This run uses the ASAP7 PDK with modified .lib files. The gates' delay, capacitance and power values were changed, so the results differ from those of the original ASAP7. The other PDK files (.lef, .gds, wire RC) are unchanged.

$ cat config.mk
export PLATFORM = asap7
export DESIGN_NAME = msdf_online_adder_mc
export DESIGN_NICKNAME = d
export VERILOG_FILES = /design/src/rtl/msdf_pkg.sv /design/src/rtl/msdf_r2_lane.sv /design/src/rtl/msdf_online_adder_mc.sv
export SDC_FILE = /design/constraint.sdc
export NUM_CORES = 1
export LEC_CHECK = 0
export ABC_AREA = 1
export BUFFER_PORTS_ARGS = -buffer_cell BUFx4_ASAP7_75t_R
export CORE_MARGIN = 0.75
export CORE_UTILIZATION = 40
export CORNER = WC
export DETAILED_ROUTE_END_ITERATION = 6
export PLACE_DENSITY = 0.59
export SETUP_SLACK_MARGIN = 30.0
export SLEW_MARGIN = 5
export SYNTH_ARGS = -nofsm -noshare
export SYNTH_HDL_FRONTEND = slang
export SYNTH_SLANG_ARGS = --single-unit
export WC_NLDM_LIB_FILES = /design/modified/asap7sc7p5t_AO_RVT_SS_nldm_211120.lib /design/modified/asap7sc7p5t_INVBUF_RVT_SS_nldm_220122.lib /design/modified/asap7sc7p5t_OA_RVT_SS_nldm_211120.lib /design/modified/asap7sc7p5t_SIMPLE_RVT_SS_nldm_211120.lib /design/modified/asap7sc7p5t_SEQ_RVT_SS_nldm_220123.lib
$ cat constraint.sdc
# times in ps, capacitances in fF
create_clock -name clk -period 760 [get_ports clk]
set_clock_uncertainty 20 [all_clocks]
set_input_delay 152 -clock clk [delete_from_list [all_inputs] [get_ports clk]]
set_output_delay 152 -clock clk [all_outputs]
set_load 10 [all_outputs]
$ cat src/rtl/msdf_pkg.sv
`timescale 1ns/1ps
`default_nettype none
// ============================================================================
// Module      : msdf_pkg
// Description : Radix-2 signed-digit codes, FSM encoding and digit helpers
//               shared by the MSDF online adder.
// Revision    : 1.0 - initial release
// ============================================================================
package msdf_pkg;

    localparam logic [1:0] R2_ZERO    = 2'b00;
    localparam logic [1:0] R2_POS_ONE = 2'b01;
    localparam logic [1:0] R2_NEG_ONE = 2'b11;

    localparam logic [1:0] c_ST_IDLE  = 2'd0;
    localparam logic [1:0] c_ST_FILL  = 2'd1;
    localparam logic [1:0] c_ST_RUN   = 2'd2;
    localparam logic [1:0] c_ST_FLUSH = 2'd3;

    function automatic logic [1:0] r2_negate(input logic [1:0] d);
        case (d)
            R2_POS_ONE: r2_negate = R2_NEG_ONE;
            R2_NEG_ONE: r2_negate = R2_POS_ONE;
            default:    r2_negate = R2_ZERO;
        endcase
    endfunction

    // The illegal code 2'b10 decodes to zero.
    function automatic logic signed [2:0] r2_decode(input logic [1:0] d);
        case (d)
            R2_POS_ONE: r2_decode = 3'sd1;
            R2_NEG_ONE: r2_decode = -3'sd1;
            default:    r2_decode = 3'sd0;
        endcase
    endfunction

    function automatic logic [1:0] r2_encode(input logic signed [2:0] v);
        case (v)
            3'b001:  r2_encode = R2_POS_ONE;
            3'b111:  r2_encode = R2_NEG_ONE;
            default: r2_encode = R2_ZERO;
        endcase
    endfunction

endpackage
`default_nettype wire

$ cat src/rtl/msdf_r2_lane.sv
`timescale 1ns/1ps
`default_nettype none
// ============================================================================
// Module      : msdf_r2_lane
// Description : One radix-2 MSDF online adder lane with one-digit lookahead.
// Revision    : 1.0 - initial release
// ============================================================================
module msdf_r2_lane
    import msdf_pkg::*;
(
    input  logic       clk,
    input  logic       rst,
    input  logic       i_shift,
    input  logic       i_clear,
    input  logic       i_flush,
    input  logic [1:0] i_x,
    input  logic [1:0] i_y,
    output logic [1:0] o_z
);

    logic signed [2:0] r_s;
    logic signed [2:0] r_w;
    logic [1:0]        r_z;

    logic signed [2:0] w_s;
    logic signed [2:0] w_sp;
    logic signed [2:0] w_wp;
    logic signed [2:0] w_t;
    logic signed [2:0] w_wn;
    logic signed [2:0] w_z;

    always_comb begin
        w_s  = i_flush ? 3'sd0 : (r2_decode(i_x) + r2_decode(i_y));
        // A new word starts from empty history: no previous sum, no residual.
        w_sp = i_clear ? 3'sd0 : r_s;
        w_wp = i_clear ? 3'sd0 : r_w;
        w_t  = 3'sd0;
        w_wn = 3'sd0;
        case (w_sp)
            3'b010: w_t = 3'sd1;
            3'b110: w_t = -3'sd1;
            3'b001: begin
                if (w_s >= 3'sd1) begin
                    w_t  = 3'sd1;
                    w_wn = -3'sd1;
                end else begin
                    w_wn = 3'sd1;
                end
            end
            3'b111: begin
                if (w_s <= -3'sd1) begin
                    w_t  = -3'sd1;
                    w_wn = 3'sd1;
                end else begin
                    w_wn = -3'sd1;
                end
            end
            default: ;
        endcase
        w_z = w_wp + w_t;
    end

    always_ff @(posedge clk) begin
        if (rst) begin
            r_s <= 3'sd0;
            r_w <= 3'sd0;
            r_z <= R2_ZERO;
        end else if (i_shift) begin
            r_s <= w_s;
            r_w <= w_wn;
            r_z <= r2_encode(w_z);
        end
    end

    assign o_z = r_z;

endmodule
`default_nettype wire

$ cat src/rtl/msdf_online_adder_mc.sv
`timescale 1ns/1ps
`default_nettype none
// ============================================================================
// Module      : msdf_online_adder_mc
// Description : C-lane radix-2 MSDF online adder, N digits per word, online
//               delay 2. Define MSDF_SUB_EN to add the per-word sub_i input.
// Revision    : 1.0 - initial release
// ============================================================================
module msdf_online_adder_mc
    import msdf_pkg::*;
#(
    parameter int N = 8,
    parameter int C = 1
) (
    input  logic           clk,
    input  logic           rst,
    input  logic           in_valid,
    input  logic           in_start,
    output logic           in_ready,
    input  logic [2*C-1:0] x_i,
    input  logic [2*C-1:0] y_i,
`ifdef MSDF_SUB_EN
    input  logic           sub_i,
`endif
    output logic           out_valid,
    output logic           out_first,
    output logic           out_last,
    output logic [2*C-1:0] z_o
);

    localparam int              c_CW   = $clog2(N + 1);
    localparam logic [c_CW-1:0] c_LAST = c_CW'(N);
    localparam logic [c_CW-1:0] c_ONE  = c_CW'(1);

    logic [1:0]      r_state;
    logic [c_CW-1:0] r_cnt;
    logic            r_flush_ph;

    logic            w_accept;
    logic            w_restart;
    logic            w_shift;
    logic            w_flush;
    logic            w_neg;
    logic [c_CW-1:0] w_next_cnt;

    assign in_ready   = (r_state != c_ST_FLUSH);
    assign w_accept   = in_valid && in_ready;
    assign w_restart  = w_accept && in_start;
    assign w_flush    = (r_state == c_ST_FLUSH);
    // Slices without in_start are dropped while idle.
    assign w_shift    = (w_accept && (r_state != c_ST_IDLE || in_start)) || w_flush;
    assign w_next_cnt = r_cnt + c_ONE;

`ifdef MSDF_SUB_EN
    logic r_sub;
    assign w_neg = in_start ? sub_i : r_sub;
    always_ff @(posedge clk) begin
        if (rst)
            r_sub <= 1'b0;
        else if (w_restart)
            r_sub <= sub_i;
    end
`else
    assign w_neg = 1'b0;
`endif

    always_ff @(posedge clk) begin
        if (rst) begin
            r_state    <= c_ST_IDLE;
            r_cnt      <= '0;
            r_flush_ph <= 1'b0;
            out_valid  <= 1'b0;
            out_first  <= 1'b0;
            out_last   <= 1'b0;
        end else begin
            out_valid <= 1'b0;
            out_first <= 1'b0;
            out_last  <= 1'b0;
            case (r_state)
                c_ST_FLUSH: begin
                    out_valid <= 1'b1;
                    if (r_flush_ph) begin
                        out_last <= 1'b1;
                        r_state  <= c_ST_IDLE;
                    end else begin
                        r_flush_ph <= 1'b1;
                    end
                end
                default: begin
                    // A start in FILL/RUN abandons the word in flight.
                    if (w_restart) begin
                        r_cnt   <= c_ONE;
                        r_state <= c_ST_FILL;
                    end else if (w_accept && r_state != c_ST_IDLE) begin
                        out_valid  <= 1'b1;
                        out_first  <= (r_state == c_ST_FILL);
                        r_cnt      <= w_next_cnt;
                        r_flush_ph <= 1'b0;
                        r_state    <= (w_next_cnt == c_LAST) ? c_ST_FLUSH : c_ST_RUN;
                    end
                end
            endcase
        end
    end

    for (genvar k = 0; k < C; k++) begin : g_lane
        logic [1:0] w_y_eff;
        assign w_y_eff = w_neg ? r2_negate(y_i[2*k+:2]) : y_i[2*k+:2];

        msdf_r2_lane u_lane (
            .clk     (clk),
            .rst     (rst),
            .i_shift (w_shift),
            .i_clear (w_restart),
            .i_flush (w_flush),
            .i_x     (x_i[2*k+:2]),
            .i_y     (w_y_eff),
            .o_z     (z_o[2*k+:2])
        );
    end

endmodule
`default_nettype wire

$ cat asap7_excerpts/config.mk
# Some lines of asap7/config.mk
# The design's config.mk overrides what is set with ?=.
export DONT_USE_CELLS          = *x1p*_ASAP7* *xp*_ASAP7*
export DONT_USE_CELLS          += SDF* ICG*
export MIN_ROUTING_LAYER       ?= M2
export MIN_CLK_ROUTING_LAYER   ?= M4
export MAX_ROUTING_LAYER       ?= M7
$ cat asap7_excerpts/tech.lef
# Some lines of asap7/lef/asap7_tech_1x_201209.lef
LAYER M2
  TYPE ROUTING ;
  DIRECTION HORIZONTAL ;
  WIDTH 0.018 ;
  PITCH 0.045 0.036 ;
END M2
LAYER M3
  TYPE ROUTING ;
  DIRECTION VERTICAL ;
  PITCH 0.036 ;
  WIDTH 0.018 ;
END M3
LAYER M4
  TYPE ROUTING ;
  DIRECTION HORIZONTAL ;
  PITCH 0.048 ;
  WIDTH 0.024 ;
END M4
LAYER M5
  TYPE ROUTING ;
  DIRECTION VERTICAL ;
  PITCH 0.048 ;
  WIDTH 0.024 ;
END M5
LAYER M6
  TYPE ROUTING ;
  DIRECTION HORIZONTAL ;
  PITCH 0.064 ;
  WIDTH 0.032 ;
END M6
LAYER M7
  TYPE ROUTING ;
  DIRECTION VERTICAL ;
  PITCH 0.064 ;
  WIDTH 0.032 ;
  TYPE ROUTING ;
  DIRECTION VERTICAL ;
END M7
# Some lines of asap7/lef/asap7sc7p5t_28_R_1x_220121a.lef
SITE asap7sc7p5t
  CLASS CORE ;
  SIZE 0.054 BY 0.270 ;
END asap7sc7p5t
$ cat asap7_excerpts/setRC.tcl
# Some lines of asap7/setRC.tcl
# Resistance in kohm and capacitance in fF, per um of wire. Final timing uses extracted values instead.
set_layer_rc -layer M2 -resistance 4.62311E-02 -capacitance 1.84542E-01
set_layer_rc -layer M3 -resistance 3.63251E-02 -capacitance 1.53955E-01
set_layer_rc -layer M4 -resistance 2.03083E-02 -capacitance 1.89434E-01
set_layer_rc -layer M5 -resistance 1.93005E-02 -capacitance 1.71593E-01
set_layer_rc -layer M6 -resistance 1.18619E-02 -capacitance 1.76146E-01
set_layer_rc -layer M7 -resistance 1.25311E-02 -capacitance 1.47030E-01
set_wire_rc -signal -resistance 3.23151E-02 -capacitance 1.73323E-01
set_wire_rc -clock -resistance 5.13971E-02 -capacitance 1.44549E-01
$ cat asap7_excerpts/modified/cells.lib
/* modified .lib (not the original values) */
/* An excerpt, not the whole library; the values are the modified ones that the flow read. Cells:
   for some kinds of gate, the type with the most total area after synthesis of the first run. It
   also covers part of the worst setup path after layout of the first run. Some of that path's arcs
   have their delay table, with only the index points near the path's slews and loads. Further
   tables are examples, with their first few index points only. Units and nominal conditions, the
   same in each file, are given once. Other cells, attributes and tables are omitted. */
/* /design/modified/asap7sc7p5t_AO_RVT_SS_nldm_211120.lib (modified) */
library (asap7sc7p5t_AO_RVT_SS_nldm_211120) {
  delay_model : table_lookup;
  capacitive_load_unit (1,ff);
  leakage_power_unit : "1pW";
  time_unit : "1ps";
  voltage_unit : "1V";
  nom_voltage : 0.63;
  lu_table_template (delay_template_7x7_x1) {
    variable_1 : input_net_transition;
    variable_2 : total_output_net_capacitance;
  }
  cell (AOI21x1_ASAP7_75t_R) {
    area : 0.11664;
    leakage_power () {
      value : 2152.44;
    }
    pin (Y) {
      direction : output;
      function : "(!A1 * !B) + (!A2 * !B)";
      timing () {
        related_pin : "A1";
        timing_sense : negative_unate;
        timing_type : combinational;
        cell_rise (delay_template_7x7_x1) {
          index_1 ("5, 10");
          index_2 ("0.36, 0.72");
          values ( \
            "16.8623, 20.3038", \
            "18.5268, 21.9933" \
          );
        }
      }
    }
    pin (A1) {
      direction : input;
      capacitance : 1.18387;
    }
    pin (A2) {
      direction : input;
      capacitance : 1.01815;
    }
    pin (B) {
      direction : input;
      capacitance : 1.2263;
    }
  }
}
/* /design/modified/asap7sc7p5t_INVBUF_RVT_SS_nldm_220122.lib (modified) */
library (asap7sc7p5t_INVBUF_RVT_SS_nldm_211120) {
  lu_table_template (delay_template_7x7_x1) {
    variable_1 : input_net_transition;
    variable_2 : total_output_net_capacitance;
  }
  power_lut_template (power_template_7x7_x1) {
    variable_1 : input_transition_time;
    variable_2 : total_output_net_capacitance;
  }
  cell (BUFx2_ASAP7_75t_R) {
    area : 0.0729;
    leakage_power () {
      value : 3696.36;
    }
    pin (Y) {
      direction : output;
      function : "A";
    }
    pin (A) {
      direction : input;
      capacitance : 0.46598;
    }
  }
  cell (BUFx4_ASAP7_75t_R) {
    area : 0.10206;
    pin (Y) {
      direction : output;
      function : "A";
      timing () {
        related_pin : "A";
        timing_sense : positive_unate;
        timing_type : combinational;
        cell_rise (delay_template_7x7_x1) {
          index_1 ("80, 160, 320");
          index_2 ("5.76, 11.52");
          values ( \
            "86.2965, 99.7855", \
            "111.178, 124.98", \
            "145.462, 160.345" \
          );
        }
      }
    }
    pin (A) {
      direction : input;
      capacitance : 0.470474;
    }
  }
  cell (INVx1_ASAP7_75t_R) {
    area : 0.04374;
    leakage_power () {
      value : 1237.53;
    }
    pin (Y) {
      direction : output;
      function : "!A";
      timing () {
        related_pin : "A";
        timing_sense : negative_unate;
        timing_type : combinational;
        cell_rise (delay_template_7x7_x1) {
          index_1 ("40, 80, 160, 320");
          index_2 ("1.44, 2.88, 5.76");
          values ( \
            "50.4333, 69.3829, 104.052", \
            "67.6828, 93.8571, 132.612", \
            "89.9787, 126.551, 180.895", \
            "118.822, 168.461, 245.002" \
          );
        }
      }
      internal_power () {
        related_pin : "A";
        rise_power (power_template_7x7_x1) {
          index_1 ("5, 10");
          index_2 ("0.72, 1.44");
          values ( \
            "0.124642, 0.126566", \
            "0.121079, 0.123821" \
          );
        }
      }
    }
    pin (A) {
      direction : input;
      capacitance : 0.555615;
    }
  }
}
/* /design/modified/asap7sc7p5t_OA_RVT_SS_nldm_211120.lib (modified) */
library (asap7sc7p5t_OA_RVT_SS_nldm_211120) {
  lu_table_template (delay_template_7x7_x1) {
    variable_1 : input_net_transition;
    variable_2 : total_output_net_capacitance;
  }
  power_lut_template (power_template_7x7_x1) {
    variable_1 : input_transition_time;
    variable_2 : total_output_net_capacitance;
  }
  cell (OAI21x1_ASAP7_75t_R) {
    area : 0.11664;
    leakage_power () {
      value : 2157.41;
    }
    pin (Y) {
      direction : output;
      function : "(!A1 * !A2) + (!B)";
      timing () {
        related_pin : "A1";
        timing_sense : negative_unate;
        timing_type : combinational;
        cell_rise (delay_template_7x7_x1) {
          index_1 ("5, 10");
          index_2 ("0.72, 1.44");
          values ( \
            "19.4946, 25.5269", \
            "21.3145, 27.3182" \
          );
        }
      }
      internal_power () {
        related_pin : "B";
        when : "(!A1 * A2)";
        rise_power (power_template_7x7_x1) {
          index_1 ("5, 10");
          index_2 ("0.72, 1.44");
          values ( \
            "0.203044, 0.205585", \
            "0.199435, 0.20197" \
          );
        }
      }
    }
    pin (A1) {
      direction : input;
      capacitance : 0.966546;
    }
    pin (A2) {
      direction : input;
      capacitance : 0.821905;
    }
    pin (B) {
      direction : input;
      capacitance : 1.09751;
    }
  }
}
/* /design/modified/asap7sc7p5t_SIMPLE_RVT_SS_nldm_211120.lib (modified) */
library (asap7sc7p5t_SIMPLE_RVT_SS_nldm_211120) {
  lu_table_template (delay_template_7x7_x1) {
    variable_1 : input_net_transition;
    variable_2 : total_output_net_capacitance;
  }
  cell (AND2x2_ASAP7_75t_R) {
    area : 0.08748;
    leakage_power () {
      value : 2168.12;
    }
    pin (Y) {
      direction : output;
      function : "(A * B)";
      timing () {
        related_pin : "A";
        timing_sense : positive_unate;
        timing_type : combinational;
        cell_rise (delay_template_7x7_x1) {
          index_1 ("5, 10, 20");
          index_2 ("1.44, 2.88");
          values ( \
            "38.2477, 45.9167", \
            "40.1751, 47.8404", \
            "43.7158, 51.3572" \
          );
        }
      }
    }
    pin (A) {
      direction : input;
      capacitance : 0.357997;
    }
    pin (B) {
      direction : input;
      capacitance : 0.39231;
    }
  }
  cell (FAx1_ASAP7_75t_R) {
    area : 0.20412;
    leakage_power () {
      value : 3908.74;
    }
    pin (CON) {
      direction : output;
      function : "(!A * !B) + (!A * !CI) + (!B * !CI)";
      timing () {
        related_pin : "A";
        timing_sense : negative_unate;
        timing_type : combinational;
        cell_rise (delay_template_7x7_x1) {
          index_1 ("5, 10");
          index_2 ("0.72, 1.44, 2.88");
          values ( \
            "33.668, 44.4387, 65.7991", \
            "35.6346, 46.4383, 67.8499" \
          );
        }
      }
    }
    pin (SN) {
      direction : output;
      function : "(A * B * !CI) + (A * !B * CI) + (!A * B * CI) + (!A * !B * !CI)";
    }
    pin (A) {
      direction : input;
      capacitance : 1.63098;
    }
    pin (B) {
      direction : input;
      capacitance : 1.78458;
    }
    pin (CI) {
      direction : input;
      capacitance : 1.35422;
    }
  }
  cell (NAND2x1_ASAP7_75t_R) {
    area : 0.08748;
    leakage_power () {
      value : 1183.08;
    }
    pin (Y) {
      direction : output;
      function : "(!A) + (!B)";
      timing () {
        related_pin : "A";
        timing_sense : negative_unate;
        timing_type : combinational;
        cell_rise (delay_template_7x7_x1) {
          index_1 ("5, 10");
          index_2 ("0.72, 1.44, 2.88");
          values ( \
            "17.9645, 23.6608, 34.8133", \
            "19.9377, 25.6829, 36.8818" \
          );
        }
      }
    }
    pin (A) {
      direction : input;
      capacitance : 0.91565;
    }
    pin (B) {
      direction : input;
      capacitance : 0.9152;
    }
  }
  cell (NOR2x2_ASAP7_75t_R) {
    area : 0.1458;
    leakage_power () {
      value : 4246.94;
    }
    pin (Y) {
      direction : output;
      function : "(!A * !B)";
      timing () {
        related_pin : "A";
        timing_sense : negative_unate;
        timing_type : combinational;
        cell_fall (delay_template_7x7_x1) {
          index_1 ("80, 160, 320");
          index_2 ("5.76, 11.52");
          values ( \
            "73.1039, 97.5627", \
            "101.755, 134.493", \
            "141.712, 186.709" \
          );
        }
      }
    }
    pin (A) {
      direction : input;
      capacitance : 1.46621;
    }
    pin (B) {
      direction : input;
      capacitance : 1.56105;
    }
  }
  cell (OR3x1_ASAP7_75t_R) {
    area : 0.08748;
    leakage_power () {
      value : 1478.14;
    }
    pin (Y) {
      direction : output;
      function : "(A) + (B) + (C)";
      timing () {
        related_pin : "A";
        timing_sense : positive_unate;
        timing_type : combinational;
        cell_rise (delay_template_7x7_x1) {
          index_1 ("5, 10, 20");
          index_2 ("0.72, 1.44");
          values ( \
            "21.1759, 26.5405", \
            "23.0956, 28.4866", \
            "26.924, 32.2864" \
          );
        }
      }
    }
    pin (A) {
      direction : input;
      capacitance : 0.527212;
    }
    pin (B) {
      direction : input;
      capacitance : 0.490467;
    }
    pin (C) {
      direction : input;
      capacitance : 0.490967;
    }
  }
  cell (XNOR2x2_ASAP7_75t_R) {
    area : 0.16038;
    leakage_power () {
      value : 5051.14;
    }
    pin (Y) {
      direction : output;
      function : "(A * B) + (!A * !B)";
      timing () {
        related_pin : "A";
        timing_sense : positive_unate;
        timing_type : combinational;
        when : "B";
        cell_rise (delay_template_7x7_x1) {
          index_1 ("5, 10, 20");
          index_2 ("1.44, 2.88, 5.76");
          values ( \
            "34.1595, 40.4636, 51.356", \
            "35.5771, 41.8835, 52.777", \
            "38.3712, 44.666, 55.5629" \
          );
        }
      }
    }
    pin (A) {
      direction : input;
      capacitance : 0.911213;
    }
    pin (B) {
      direction : input;
      capacitance : 0.867379;
    }
  }
}
/* /design/modified/asap7sc7p5t_SEQ_RVT_SS_nldm_220123.lib (modified) */
library (asap7sc7p5t_SEQ_RVT_SS_nldm_220123) {
  lu_table_template (delay_template_7x7) {
    variable_1 : input_net_transition;
    variable_2 : total_output_net_capacitance;
  }
  power_lut_template (passive_power_template_7x1) {
    variable_1 : input_transition_time;
  }
  cell (DFFHQNx1_ASAP7_75t_R) {
    area : 0.2916;
    leakage_power () {
      value : 5068.67;
    }
    pin (QN) {
      direction : output;
      function : "IQN";
      timing () {
        related_pin : "CLK";
        timing_sense : non_unate;
        timing_type : rising_edge;
        cell_rise (delay_template_7x7) {
          index_1 ("40, 80, 160");
          index_2 ("1.44, 2.88, 5.76");
          values ( \
            "95.0267, 108.416, 131.005", \
            "106.112, 119.504, 142.096", \
            "121.844, 135.236, 157.836" \
          );
        }
      }
    }
    pin (CLK) {
      direction : input;
      capacitance : 0.393041;
      internal_power () {
        when : "(!D * !QN)";
        fall_power (passive_power_template_7x1) {
          index_1 ("5, 10");
          values ( \
            "0.52351, 0.521071" \
          );
        }
      }
    }
    pin (D) {
      direction : input;
      capacitance : 0.461759;
    }
    ff (IQN,IQNN) {
      clocked_on : "CLK";
      next_state : "!D";
    }
  }
}
The following results are with the modified .lib, not the original.
[After elaboration in Yosys (flattened, before gate mapping)]
Cells that the tools add are included.
Storage, ports and cells
  bits in registers: 18
  latch bits: 0
  RAM bits: 0
  bits in read-only memories: 0
  input bits: 8
  output and inout bits: 6
  memories kept: 0
Operators by class
  add/subtract/negate cells: 3
  $mul: 0
  divide/modulo/power cells: 0
  order comparisons: 2
  equal/unequal tests: 16
  shift-type cells: 0
  mux-type cells: 26
  bitwise gates (word level): 2
  reductions and logical operators: 15
Operators by type and width (number)
  3-bit two-way mux: 6
  3-bit case mux with 2 select lines: 3
  3-bit case mux with 4 select lines: 1
  3-bit equality test (second input constant): 3
  1-bit two-way mux: 9
  2-bit two-way mux: 4
  4-bit two-way mux: 2
  3-bit adder: 2
  2-bit by 1-bit equality test with 1-bit output (second input constant): 3
  2-bit equality test (second input constant): 3
  3-bit by 1-bit equality test with 1-bit output (second input constant): 2
  2-bit != test (second input constant): 3
  2-bit AND reduction: 3
  2-bit nonzero test: 3
  4-bit by 1-bit adder with 4-bit output (second input constant): 1
  4-bit equality test (second input constant): 1
  1-bit logical AND: 4
  2-bit case mux with 2 select lines: 1
  4-bit OR reduction: 1
  3-bit by 2-bit equality test with 1-bit output (second input constant): 1
  3-bit by 2-bit greater-or-equal comparator with 1-bit output (second input constant): 1
  3-bit by 1-bit less-or-equal comparator with 1-bit output (second input constant): 1
  3-bit nonzero test: 1
  1-bit logical OR: 2
  other kinds (2): 3

[Longest topological paths before layout]
Gate-level depths: netlist of the first run.
  depth in word-level cells: 10
  mapped depth: 11
  mapped depth without buffers: 11

[By module]
A second synthesis of the first run with hierarchy kept.
Second synthesis, totals
  cells, all modules: 135
  area, all modules: 16.607 um2
Modules (own cells, without submodules)
  msdf_online_adder_mc: instances 1, cells an instance 70, area an instance 8.763 um2, seq. area each 2.916 um2
  msdf_r2_lane: instances 1, cells an instance 65, area an instance 7.844 um2, seq. area each 2.041 um2

[Worst setup path after synthesis of the first run]
Ideal clock, no wire load.
  kind: reg2reg
  start: register r_state[0]
  end: register r_state[1]
  arrival time: 577.6 ps
  slack: 150.8 ps
  cell stages (with the launch flop): 6
  cell sequence: DFFHQNx1 NOR2x2 INVx1 OA21x2 OA21x2 NOR2x2
On the way
  word-level cells in the longest chain between the ends: 5
  elaborated cells between the ends (all ways): 11
  those cells by class: 3 x eq/ne; 2 x mux; 6 x reduce/logical
RTL lines
  from (decl): RTL line msdf_online_adder_mc.sv:35  | logic [1:0] r_state;
  from (signal assigned): RTL line msdf_online_adder_mc.sv:69  | r_state <= c_ST_IDLE;
  from (signal assigned): RTL line msdf_online_adder_mc.sv:84  | r_state <= c_ST_IDLE;
  from (signal assigned): RTL line msdf_online_adder_mc.sv:93  | r_state <= c_ST_FILL;
  2-bit != test *: RTL line msdf_online_adder_mc.sv:46  | assign in_ready = (r_state != c_ST_FLUSH);
  net in_ready: RTL line msdf_online_adder_mc.sv:19  | output logic in_ready,
  1-bit logical AND *: RTL line msdf_online_adder_mc.sv:47  | assign w_accept = in_valid && in_ready;
  1-bit logical AND (on tied branches): RTL line msdf_online_adder_mc.sv:94, msdf_online_adder_mc.sv:48
  3-bit nonzero test (no source line) / 2-bit two-way mux (equally long branches)
  2-bit AND reduction (no source line) / 2-bit two-way mux (equally long branches)
The timed path passes the listed nets; every way through them passes the cells marked *.
A chain may end at the register's enable or synchronous reset.

[Worst setup path in the final report of the first run]
  start: register r_state[1]
  end: output in_ready
On the way
  word-level cells in the longest chain between the ends: 1
RTL lines (RTL line)
  2-bit != test: msdf_online_adder_mc.sv:46
  to (decl): msdf_online_adder_mc.sv:19
No other way between the ends.

[Cells and area after synthesis of the first run, for the excerpt's cell types]
Cells by type
  DFFHQNx1: number 17, total area 4.957 um2
  OAI21x1: number 9, total area 1.050 um2
  INVx1: number 20, total area 0.875 um2
  AOI21x1: number 6, total area 0.700 um2
  NAND2x1: number 7, total area 0.612 um2
  NOR2x2: number 4, total area 0.583 um2
  AND2x2: number 4, total area 0.350 um2
  OR3x1: number 4, total area 0.350 um2
  XNOR2x2: number 2, total area 0.321 um2
  BUFx2: number 3, total area 0.219 um2
  FAx1: number 1, total area 0.204 um2
  other types (18): number 38, total area 4.155 um2
  all cells: number 115, total area 14.376 um2

[Worst setup path after layout of the first run, arc by arc]
Loads are pin plus wire capacitance. Wire resistance can move a delay away from a plain table lookup.
Launch
  kind: reg2out
  launch clock arrival: 85.0 ps
Arcs
  DFFHQNx1: pins CLK to QN, transitions rise to rise, wire delay to the input 0.0 ps, input slew 57.1 ps, load capacitance 5.72 fF, cell delay 134.9 ps
  NOR2x2: pins A to Y, transitions rise to fall, wire delay to the input 1.0 ps, input slew 106.3 ps, load capacitance 7.95 fF, cell delay 92.5 ps
  INVx1: pins A to Y, transitions fall to rise, wire delay to the input 1.0 ps, input slew 101.5 ps, load capacitance 2.39 fF, cell delay 92.7 ps
  BUFx4: pins A to Y, transitions rise to rise, wire delay to the input 0.1 ps, input slew 114.2 ps, load capacitance 10.12 fF, cell delay 106.9 ps
End of the path
  arrival time: 514.9 ps
  data required time: 588.0 ps
  slack: 73.1 ps

The following results are with the modified .lib, not the original.
==> summary.md, run 1 <==
| Metric | Value |
|---|---|
| Detailed-route wire length | `210 µm` |
| Worst Path Max Fanout | `9` |
| Full die area | `56.2 µm²` |
| GRT overflow | `0` |
| Yosys warning count | `1` |
| CTS tree | `done` |
| Filler cells | `189` |
| FP Rows | `21` |
| Measured slew at the worst slew-check pin | `162 ps` |
| R2R Path End | `g_lane[0].u_lane.r_w[0]` |
| Final TNS setup | `0 ps` |
| Post-Synthesis Cells | `115` |
| Vias | `902` |
| Starting Density | `42.7%` |
| Clock latency on the worst-skew pair | `85 ps` |
| Fmax | `1460 MHz` |
| Sequential fraction of the synthesis area | `34.5%` |
| Syn Area/Cell | `0.125 µm²` |
| Input/output buffers | `13` |
| CTS sink cnt | `17` |
| Max transition margin | `49.3%` |
| Synth Net Count | `124` |
| Post-DP HPWL | `164 µm` |
| Ant diodes | `0` |
| Power per Cell Area | `3090 nW/µm²` |
| End of the critical path | `in_ready` |
| Unique masters post-synth | `29` |
| DIE HEIGHT | `7.49 µm` |
| Reg-to-Reg Start | `r_state[0]` |
| Critical Path RT | `588 ps` |
| Detailed-route DRC error count | `0` |
| Endpoints failing hold | `0` |
| Hold buffer count at CTS | `0` |
| R2r worst-path depth | `7` |
| Crit-path cells | `NOR2x2 > INVx1 > BUFx4` |
| Leak | `0.295 µW` |
| Area delta synth->final | `16.5%` |
| CTS clock-pin slew for the worst setup and hold paths | `57 ps` |
| CTS Buf Count | `3` |
| Die Width | `7.49 µm` |
| Number of global-route vias before repair | `868` |
| Gr usage total | `5.16%` |
| First-pass GRT wire length | `373 µm` |
| CP max stage cell | `DFFHQNx1` |
| Area taken by multi-input logic gates | `7.95 µm²` |
| Crit. Startpoint | `r_state[1]` |
| H-tree depth | `1` |
| Post-route insts no fill | `169` |
| Worst vdd ir | `0.905 mV` |
| Status | `finished clean` |
| Post-route ant nets | `0` |
| Share of layout cells above drive strength 1 | `34.6%` |
| Final min period | `687 ps` |
| Pins Over Slew Limit | `0` |
| 1st-pass router iterations | `2` |
| Nature of the critical path endpoint | `output pin` |
| Initial drt markers | `7` |
| Floorplan Core Area | `33.7 µm²` |
| Reg2reg setup slack | `173 ps` |
| HP Class | `reg -> reg` |
| Max-cap violations | `0` |
| Via/cell ratio | `5.34` |
| RSZ-0062 raised after global routing | `false` |
| CTS-repair resized insts | `0` |
| Final setup violation count | `0` |
| Placer Congestion | `0.496` |
| Crit start category | `flip-flop` |
| Wire per inst | `1.24 µm` |
| Arrival @ worst endpoint | `515 ps` |
| FF/Latch Area | `4.96 µm²` |
| Slowest stage delay, CP | `135 ps` |
| Max clock buf depth | `2` |
| Number of synthesized register bits | `17` |
| Synthesized cell area | `14.4 µm²` |
| Largest net degree at the start of global routing | `11` |
| Root Buffer | `BUFx2` |
| Dpl cells | `165` |
| Final period utilization | `90.4%` |
| Kind of critical path | `reg -> out` |
| Post-CTS setup buffers | `0` |
| Top-level I/O count | `14` |
| Nets | `137` |
[placed cells by master (no fill, tap or decap), types with 5 or more instances in the layout]
cell       n
BUFx4     13
OAI21x1    9
AO21x1     5
AOI21x1    6
INVx1     20
NOR2x1     6
DFFHQNx1  17
NAND2x1    7
OA21x2     7
[layer usage]
metal  global-route usage (%)  up-vias  wire length, µm
M1                          -      388                -
M2                       12.8      477               99
M3                       9.01       33               92
M4                       1.40        4               13
M5                       2.18        0                4
M6                          0        0                0
M7                          0        -                0
[cell type report]
| type | count | area share (%) |
|---|---|---|
| Clock buffer | 3 | 1.31 |
| Inverter | 21 | 6.09 |
| Tap cell | 42 | 7.31 |
| Clock inverter | 1 | 0.348 |
| Multi-Input combinational cell | 72 | 47.4 |
| Timing Repair Buffer | 13 | 7.92 |
| Sequential cell | 17 | 29.6 |
[synth_stat cells, drive strengths merged]
| cell type | number | area share [%] |
|---|---|---|
| OAI21 | 9 | 7.3 |
| AOI21 | 6 | 4.9 |
| AND5 | 1 | 0.81 |
| NAND3 | 1 | 1.1 |
| INV | 21 | 7.1 |
| AOI211 | 2 | 2.4 |
| NOR2 | 10 | 7.7 |
| BUF | 5 | 3.1 |
| AND4 | 1 | 0.71 |
| OA211 | 1 | 0.81 |
| AO21 | 6 | 3.8 |
| AND3 | 2 | 1.2 |
| FA | 1 | 1.4 |
| DFFHQN | 17 | 34 |
| XNOR2 | 2 | 2.2 |
| OR4 | 1 | 0.71 |
| XOR2 | 2 | 2.2 |
| OR2 | 3 | 1.8 |
| AND2 | 5 | 3.4 |
| OR3 | 4 | 2.4 |
| NAND2 | 8 | 5.3 |
| OA21 | 7 | 5.0 |
[critical path, delay by kind of cell, from the launching register on]
family | cells | cell delay (ps)
buffers and inverters | 2 | 200
AND/OR/NAND/NOR | 1 | 92
flip-flops | 1 | 135
[flip-flops by register name, indices dropped and copies added, names as in the netlist]
name	flops
out_last	1
g_lane.u_lane.r_s	3
r_flush_ph	1
out_valid	1
out_first	1
g_lane.u_lane.o_z	2
r_state	2
r_cnt	4
g_lane.u_lane.r_w	2
[stage by stage]
stage / total power (µW) / hold WS (ps) / area [µm²] / setup slack [ps] / util (%)
after CTS: 52.2 / 86.1 / 16.8 / 72.3 / 49.7
after global placement: 43.9 / 85.1 / 16.5 / 94.9 / 48.9
final: 51.7 / 84.5 / 16.8 / 73.1 / 49.7
after detailed placement: 43.9 / 85.2 / 16.5 / 86.3 / 48.9
after global routing: 53.7 / 89.0 / 16.8 / 49.1 / 49.7
after floorplan: 42.1 / 79.2 / 14.4 / 151 / -
[cell families (layout without fill, tap and decap cells)]
group	count (synthesis)	count (layout)	synth area share (%)
adders and majority gates	1	1	1.42
and+or+nand+nor	36	36	25.3
AOI/OAI and AO/OA	31	31	24.1
xor gates and xnor gates	4	4	4.46
DFF	17	17	34.5
buffers and inverters	26	38	10.2
[how the worst min path moves through the flow]
stage                       startpoint                 endpoint  slack, ps  cells past startpoint
2_1_floorplan  g_lane[0].u_lane.r_s[1]  g_lane[0].u_lane.r_s[1]         79                      1
3_3_place_gp   g_lane[0].u_lane.r_s[1]  g_lane[0].u_lane.r_s[1]         85                      1
3_5_place_dp   g_lane[0].u_lane.r_s[1]  g_lane[0].u_lane.r_s[1]         85                      1
4_1_cts        g_lane[0].u_lane.r_s[1]  g_lane[0].u_lane.r_s[1]         86                      1
5_1_grt                            rst  g_lane[0].u_lane.o_z[1]         89                      2
6_report       g_lane[0].u_lane.r_s[1]  g_lane[0].u_lane.r_s[1]         85                      1
[report_power, final]
group          internal [µW]  total, µW  switching [µW]
logic                   6.20       14.6            8.14
registers               26.7       28.3            1.54
clock network           2.80       8.89            6.08
total                   35.7       51.7            15.8
No activity file was read; power rests on OpenSTA's default activity.
==> run 2: changes to the inputs <==
--- a/config.mk
+++ b/config.mk
@@ -10,6 +10,7 @@
 export CORE_MARGIN = 0.75
 export CORE_UTILIZATION = 40
 export CORNER = WC
+export CTS_BUF_LIST = BUFx4_ASAP7_75t_R BUFx8_ASAP7_75t_R
 export DETAILED_ROUTE_END_ITERATION = 6
 export PLACE_DENSITY = 0.59
 export SETUP_SLACK_MARGIN = 30.0
The following results are with the modified .lib, not the original.
==> run 2 against run 1 <==
First-iteration DRC count rose by 14%. Critical path depth did not move. Clock power rose by 20%. Global-route usage barely moved. Utilization rose by 0.26 points. Wire length rose by 0.95%. Sequential share of layout area fell by 0.15 points. Sequential power barely moved. Power rose by 3.6%. Critical endpoint unchanged. Largest power group unchanged.
==> summary.md, run 2 (synthesis results as in run 1) <==
| Metric | Value |
|---|---|
| Status | `finished clean` |
| Buf/Inv on CP | `2` |
| Detailed-route DRC error count | `0` |
| FP Rows | `21` |
| CTS Buf Count | `3` |
| CTS tree | `done` |
| Most frequent cells in the layout | `20 x INVx1, 17 x DFFHQNx1, 16 x BUFx4` |
| Filler cells | `189` |
| Pins Over Slew Limit | `0` |
| Hold Path Stages | `1` |
| Number of global-route vias before repair | `864` |
| Crit-path cells | `NOR2x2 > INVx1 > BUFx4` |
| Worst vdd ir | `0.969 mV` |
| Ant diodes | `0` |
| GRT overflow | `0` |
| Detailed-route wire length | `212 µm` |
| Critical Path RT | `588 ps` |
| Nature of the critical path endpoint | `output pin` |
| Arrival @ worst endpoint | `522 ps` |
| Final TNS setup | `0 ps` |
| Nets | `137` |
| R2R Path End | `g_lane[0].u_lane.r_w[0]` |
| Post-CTS setup buffers | `0` |
| R2r worst-path depth | `7` |
| Area taken by multi-input logic gates | `7.95 µm²` |
| Final period utilization | `91.3%` |
| Dpl cells | `165` |
| Slowest stage delay, CP | `130 ps` |
| Floorplan Core Area | `33.7 µm²` |
| Largest net degree at the start of global routing | `11` |
| Worst Path Max Fanout | `9` |
| DIE HEIGHT | `7.49 µm` |
| Input/output buffers | `13` |
| Post-route ant nets | `0` |
| FF/Latch Area | `4.96 µm²` |
| Gr usage total | `5.20%` |
| H-tree depth | `1` |
| Initial drt markers | `8` |
| Top-level I/O count | `14` |
| 1st-pass router iterations | `2` |
| Max-cap violations | `0` |
| Measured slew at the worst slew-check pin | `165 ps` |
| RSZ-0062 raised after global routing | `false` |
| Max clock buf depth | `2` |
| CP max stage cell | `DFFHQNx1` |
| Reg-to-Reg Start | `r_state[0]` |
| Power per Cell Area | `3180 nW/µm²` |
| Share of layout cells above drive strength 1 | `34.6%` |
| Fin area | `16.8 µm²` |
| Hold Startpoint | `g_lane[0].u_lane.r_s[1]` |
| Post-DP Area | `16.5 µm²` |
| Full die area | `56.2 µm²` |
| CTS sink cnt | `17` |
| Placer Congestion | `0.496` |
| Final min period | `694 ps` |
| Reg2reg setup slack | `177 ps` |
| Fin util | `50.0%` |
| Die Width | `7.49 µm` |
| Biggest registers after layout | `r_cnt (4), g_lane.u_lane.r_s (3)` |
| Worst-case hold path end point | `g_lane[0].u_lane.r_s[1]` |
| Fmax | `1440 MHz` |
| Vias | `904` |
| Final setup violation count | `0` |
| CTS clock-pin slew for the worst setup and hold paths | `38 ps` |
| HP Class | `reg -> reg` |
| Largest register FFs | `4` |
| Area delta synth->final | `17.1%` |
| First-pass GRT wire length | `374 µm` |
| Endpoints failing hold | `0` |
| Root Buffer | `BUFx4` |
| Wire per inst | `1.25 µm` |
| CTS-repair resized insts | `0` |
| Crit start category | `flip-flop` |
| Hold buffer count at CTS | `0` |
| Commonest non-fill, non-tap cell in the layout | `INVx1` |
| Kind of critical path | `reg -> out` |
| Post-DP HPWL | `164 µm` |
| Clock latency on the worst-skew pair | `95 ps` |
| CP top delay family | `buffers and inverters` |
| Starting Density | `42.7%` |
| Leak | `0.300 µW` |
| Largest Register | `r_cnt` |
| Max transition margin | `48.5%` |
| Via/cell ratio | `5.35` |
| Post-route insts no fill | `169` |
-- run 2: changes by cell type in the layout (fill, tap and decap cells not counted) --
cell | previous run | this run
BUFx2 | 3 | 0
BUFx4 | 13 | 16
-- run 2: worst register-to-register path, delay by kind of cell (launching register included) --
family | cells | stage delay, ps
flip-flops | 1 | 131
buffers and inverters | 1 | 57
AO/OA/AOI/OAI | 3 | 156
AND/OR/NAND/NOR | 3 | 197
-- run 2: power breakdown --
part           leakage, µW  internal [µW]  switching, µW
Sequential          0.0722           26.7           1.54
Clock               0.0109           4.61           6.12
Combinational        0.216           6.20           8.15
-- run 2: cell type report --
type,instances,area share [%]
multi-input cells,72,47.2
flip-flops and latches,17,29.4
repair buffers,13,7.88
well taps,42,7.27
inverters,21,6.06
clock buffers,3,1.82
clock inverters,1,0.346
-- run 2: through the flow --
| step | hold WS, ps | power [µW] | setup WS [ps] |
|---|---|---|---|
| floorplan | 79.2 | 42.1 | 151 |
| finish | 85.3 | 53.6 | 66.3 |
| CTS | 87.4 | 54.0 | 69.4 |
| global placement | 85.1 | 43.9 | 94.9 |
| global route | 87.5 | 55.5 | 47.9 |
| detailed placement | 85.2 | 43.9 | 86.3 |
-- run 2: how the worst max path moves through the flow --
stage / startpoint / slack [ps] / end / cells past startpoint
global placement: x_i[0] / 95 / g_lane[0].u_lane.o_z[1] / 11
CTS: r_state[1] / 69 / in_ready / 3
detailed placement: x_i[0] / 86 / g_lane[0].u_lane.o_z[1] / 11
finish: r_state[1] / 66 / in_ready / 3
floorplan: r_state[0] / 151 / r_state[1] / 5
global route: r_state[1] / 48 / in_ready / 3
-- run 2: routing by layer --
metal,up-vias,wire length [µm],global-route usage (%)
M1,388,-,-
M2,480,101,12.8
M3,31,93,9.01
M4,5,12,1.62
M5,0,5,2.18
M6,0,0,0
M7,-,0,0
==> run 3: changes to the inputs <==
--- a/config.mk
+++ b/config.mk
@@ -5,12 +5,12 @@
 export SDC_FILE = /design/constraint.sdc
 export NUM_CORES = 1
 export LEC_CHECK = 0
-export ABC_AREA = 1
 export BUFFER_PORTS_ARGS = -buffer_cell BUFx4_ASAP7_75t_R
 export CORE_MARGIN = 0.75
 export CORE_UTILIZATION = 40
 export CORNER = WC
 export CTS_BUF_LIST = BUFx4_ASAP7_75t_R BUFx8_ASAP7_75t_R
+export CTS_CLUSTER_DIAMETER = 20
 export DETAILED_ROUTE_END_ITERATION = 6
 export PLACE_DENSITY = 0.59
 export SETUP_SLACK_MARGIN = 30.0
The following results are with the modified .lib, not the original.
==> run 3 against run 2 <==
Worst hold slack lost 1.4 ps. Register-to-register slack lost 26 ps. Global-route usage grew 0.55 points. Clock power grew 10%. Design area grew 2.4%. Utilization shrank 2.0 points. Worst setup slack gained 51 ps. Largest cell class unchanged. Highest routed layer unchanged.
==> summary.md, run 3 <==
| Metric | Value |
|---|---|
| Status | `finished clean` |
| Worst-case hold path end point | `g_lane[0].u_lane.r_w[1]` |
| Top cells by count, synth | `17 x DFFHQNx1, 17 x INVx1, 9 x AND2x2` |
| Switch Pwr | `11.4 µW` |
| Clock power share | `25.1%` |
| Top-level I/O count | `14` |
| Final TNS setup | `0 ps` |
| Hold WS | `84.0 ps` |
| Synth Net Count | `127` |
| Number of global-route vias before repair | `968` |
| Starting Density | `41.0%` |
| Yosys warning count | `1` |
| Clock latency on the worst-skew pair | `96 ps` |
| DIE HEIGHT | `7.57 µm` |
| Detailed-route DRC error count | `0` |
| Fin area | `17.2 µm²` |
| Synthesized cell area | `14.7 µm²` |
| Worst Path Max Fanout | `8` |
| Area delta synth->final | `17.1%` |
| Post-route insts no fill | `173` |
| CTS sink cnt | `17` |
| Unique masters post-synth | `32` |
| Post-route ant nets | `0` |
| Hold Path Stages | `2` |
| Final setup violation count | `0` |
| CTS tree | `done` |
| Critical Path RT | `588 ps` |
| Input/output buffers | `13` |
| Max clock buf depth | `2` |
| Final min period | `643 ps` |
| Cell internal pwr | `35.1 µW` |
| Root Buffer | `BUFx4` |
| Pins Over Slew Limit | `0` |
| First-pass GRT wire length | `416 µm` |
| Max transition margin | `51.2%` |
| CTS Buf Count | `3` |
| R2R Path End | `g_lane[0].u_lane.o_z[0]` |
| Share of the synthesized area in the top cell type | `33.7%` |
| Reg-to-Reg Start | `r_state[1]` |
| Fraction of registers with async set/reset | `0%` |
| Post-Synthesis Cells | `118` |
| Detailed-route wire length | `239 µm` |
| Gr usage total | `5.75%` |
| Combinational power share | `19.1%` |
| Post-DP Area | `16.8 µm²` |
| Ant diodes | `0` |
| CTS clock-pin slew for the worst setup and hold paths | `38 ps` |
| Post-DP HPWL | `184 µm` |
| Vias | `1010` |
| Initial drt markers | `21` |
| CTS-repair resized insts | `0` |
| Power per Cell Area | `2720 nW/µm²` |
| Number of synthesized register bits | `17` |
| Worst vdd ir | `0.827 mV` |
| Worst setup margin | `117 ps` |
| Sequential fraction of the synthesis area | `33.7%` |
| CP top delay family | `buffers and inverters` |
| Kind of critical path | `reg -> out` |
| Floorplan Core Area | `35.9 µm²` |
| Wire per inst | `1.38 µm` |
| Final period utilization | `84.6%` |
| Die Width | `7.57 µm` |
| GRT overflow | `0` |
| Measured slew at the worst slew-check pin | `156 ps` |
| Reg2reg setup slack | `150 ps` |
| Placer Congestion | `0.480` |
| Pre-CTS setup slack | `33.2 ps` |
| Main flop type after synthesis | `DFFHQNx1` |
| Largest register FFs | `4` |
| Yosys top cell by area | `DFFHQNx1` |
| Hold Startpoint | `rst` |
| Dpl cells | `169` |
| 1st-pass router iterations | `2` |
| Synth area leaders | `DFFHQNx1 34%, AND2x2 5.3%, INVx1 5.0%` |
| Fmax | `1560 MHz` |
| Hold buffer count at CTS | `0` |
| Endpoints failing hold | `0` |
| Share of layout cells above drive strength 1 | `37.2%` |
| Crit-path cells | `NOR2x2 > INVx6 > BUFx4` |
| Largest net degree at the start of global routing | `11` |
| Nets | `139` |
| Full die area | `57.3 µm²` |
| Crit start category | `flip-flop` |
| Slowest stage delay, CP | `138 ps` |
| Nature of the critical path endpoint | `output pin` |
| Post-CTS setup buffers | `0` |
| Syn Area/Cell | `0.125 µm²` |
| HP Class | `in -> reg` |
| Via/cell ratio | `5.84` |
| Max-cap violations | `0` |
| Leak | `0.318 µW` |
| FP Rows | `22` |
| Reg power frac | `55.8%` |
| H-tree depth | `1` |
| CP max stage cell | `DFFHQNx1` |
| R2r worst-path depth | `6` |
| Buf/Inv on CP | `2` |
| Arrival @ worst endpoint | `471 ps` |
| Biggest registers after layout | `r_cnt (4), g_lane.u_lane.r_s (3)` |
| RSZ-0062 raised after global routing | `false` |
| Most frequent cells in the layout | `17 x INVx1, 17 x BUFx4, 17 x DFFHQNx1` |
| Switching Share | `24.3%` |
| Largest Register | `r_cnt` |
==> run 3: cell count changes after synthesis, sizes merged, moves of 3 or more <==
cell	delta
AND2	+4
AND3	+6
AO21	-3
AOI21	-4
INV	-3
OAI21	-7
OR4	+3
==> run 3: power groups by stage <==
| stage | combinational (µW) | sequential, µW | clock [µW] |
|---|---|---|---|
| final | 8.95 | 26.2 | 11.8 |
| after global routing | 9.51 | 26.2 | 12.7 |
| after CTS | 9.01 | 26.2 | 11.8 |
| after detailed placement | 9.00 | 27.2 | 0 |
| after global placement | 8.98 | 27.2 | 0 |
| after floorplan | 7.55 | 27.0 | 0 |
==> run 3: metrics by stage <==
step                      total power [µW]  util, %
final                                 46.9     48.0
after global routing                  48.4     48.0
after CTS                             47.0     48.0
after detailed placement              36.2     46.9
after global placement                36.2     46.9
after floorplan                       34.6        -
==> run 3: worst reg2reg max path, stage delays in order (launching register included) <==
cell and delay (ps):
DFFHQNx1 138, NOR2x2 93, INVx6 53, AND3x2 86, OR5x1 52, AND5x1 86
OA31x2 61
==> run 3: area by class of cell <==
class / count / area (µm²)
multi-input cells: 76 / 8.33
repair buffers: 14 / 1.41
fillers: 195 / 18.7
inverters: 18 / 0.860
flip-flops and latches: 17 / 4.96
well taps: 44 / 1.28
clock buffers: 4 / 0.408
==> run 3: cells by family after synthesis <==
logic type,after synthesis,share of synthesized area (%)
AO/OA/AOI/OAI,24,20.5
buffers and inverters,25,9.80
XOR/XNOR,5,5.45
AND/OR/NAND/NOR,46,29.2
adder cells (fa/ha/maj),1,1.39
flip-flops,17,33.7
==> run 3: worst max-delay path by stage <==
stage / from / end / slack [ps] / depth (start not counted)
3_3_place_gp: x_i[0] / g_lane[0].u_lane.o_z[0] / 45 / 7
2_1_floorplan: x_i[0] / g_lane[0].u_lane.o_z[0] / 117 / 6
3_5_place_dp: x_i[0] / g_lane[0].u_lane.o_z[0] / 33 / 7
5_1_grt: r_state[1] / in_ready / 99 / 3
6_report: r_state[1] / in_ready / 117 / 3
4_1_cts: r_state[1] / in_ready / 119 / 3
==> run 3: metal layers <==
metal / vias to the layer above / global-route usage, % / wire, µm
M1: 420 / - / -
M2: 538 / 13.2 / 108
M3: 42 / 10.5 / 105
M4: 10 / 1.59 / 16
M5: 0 / 2.83 / 9
M6: 0 / 0 / 0
M7: - / 0 / 0
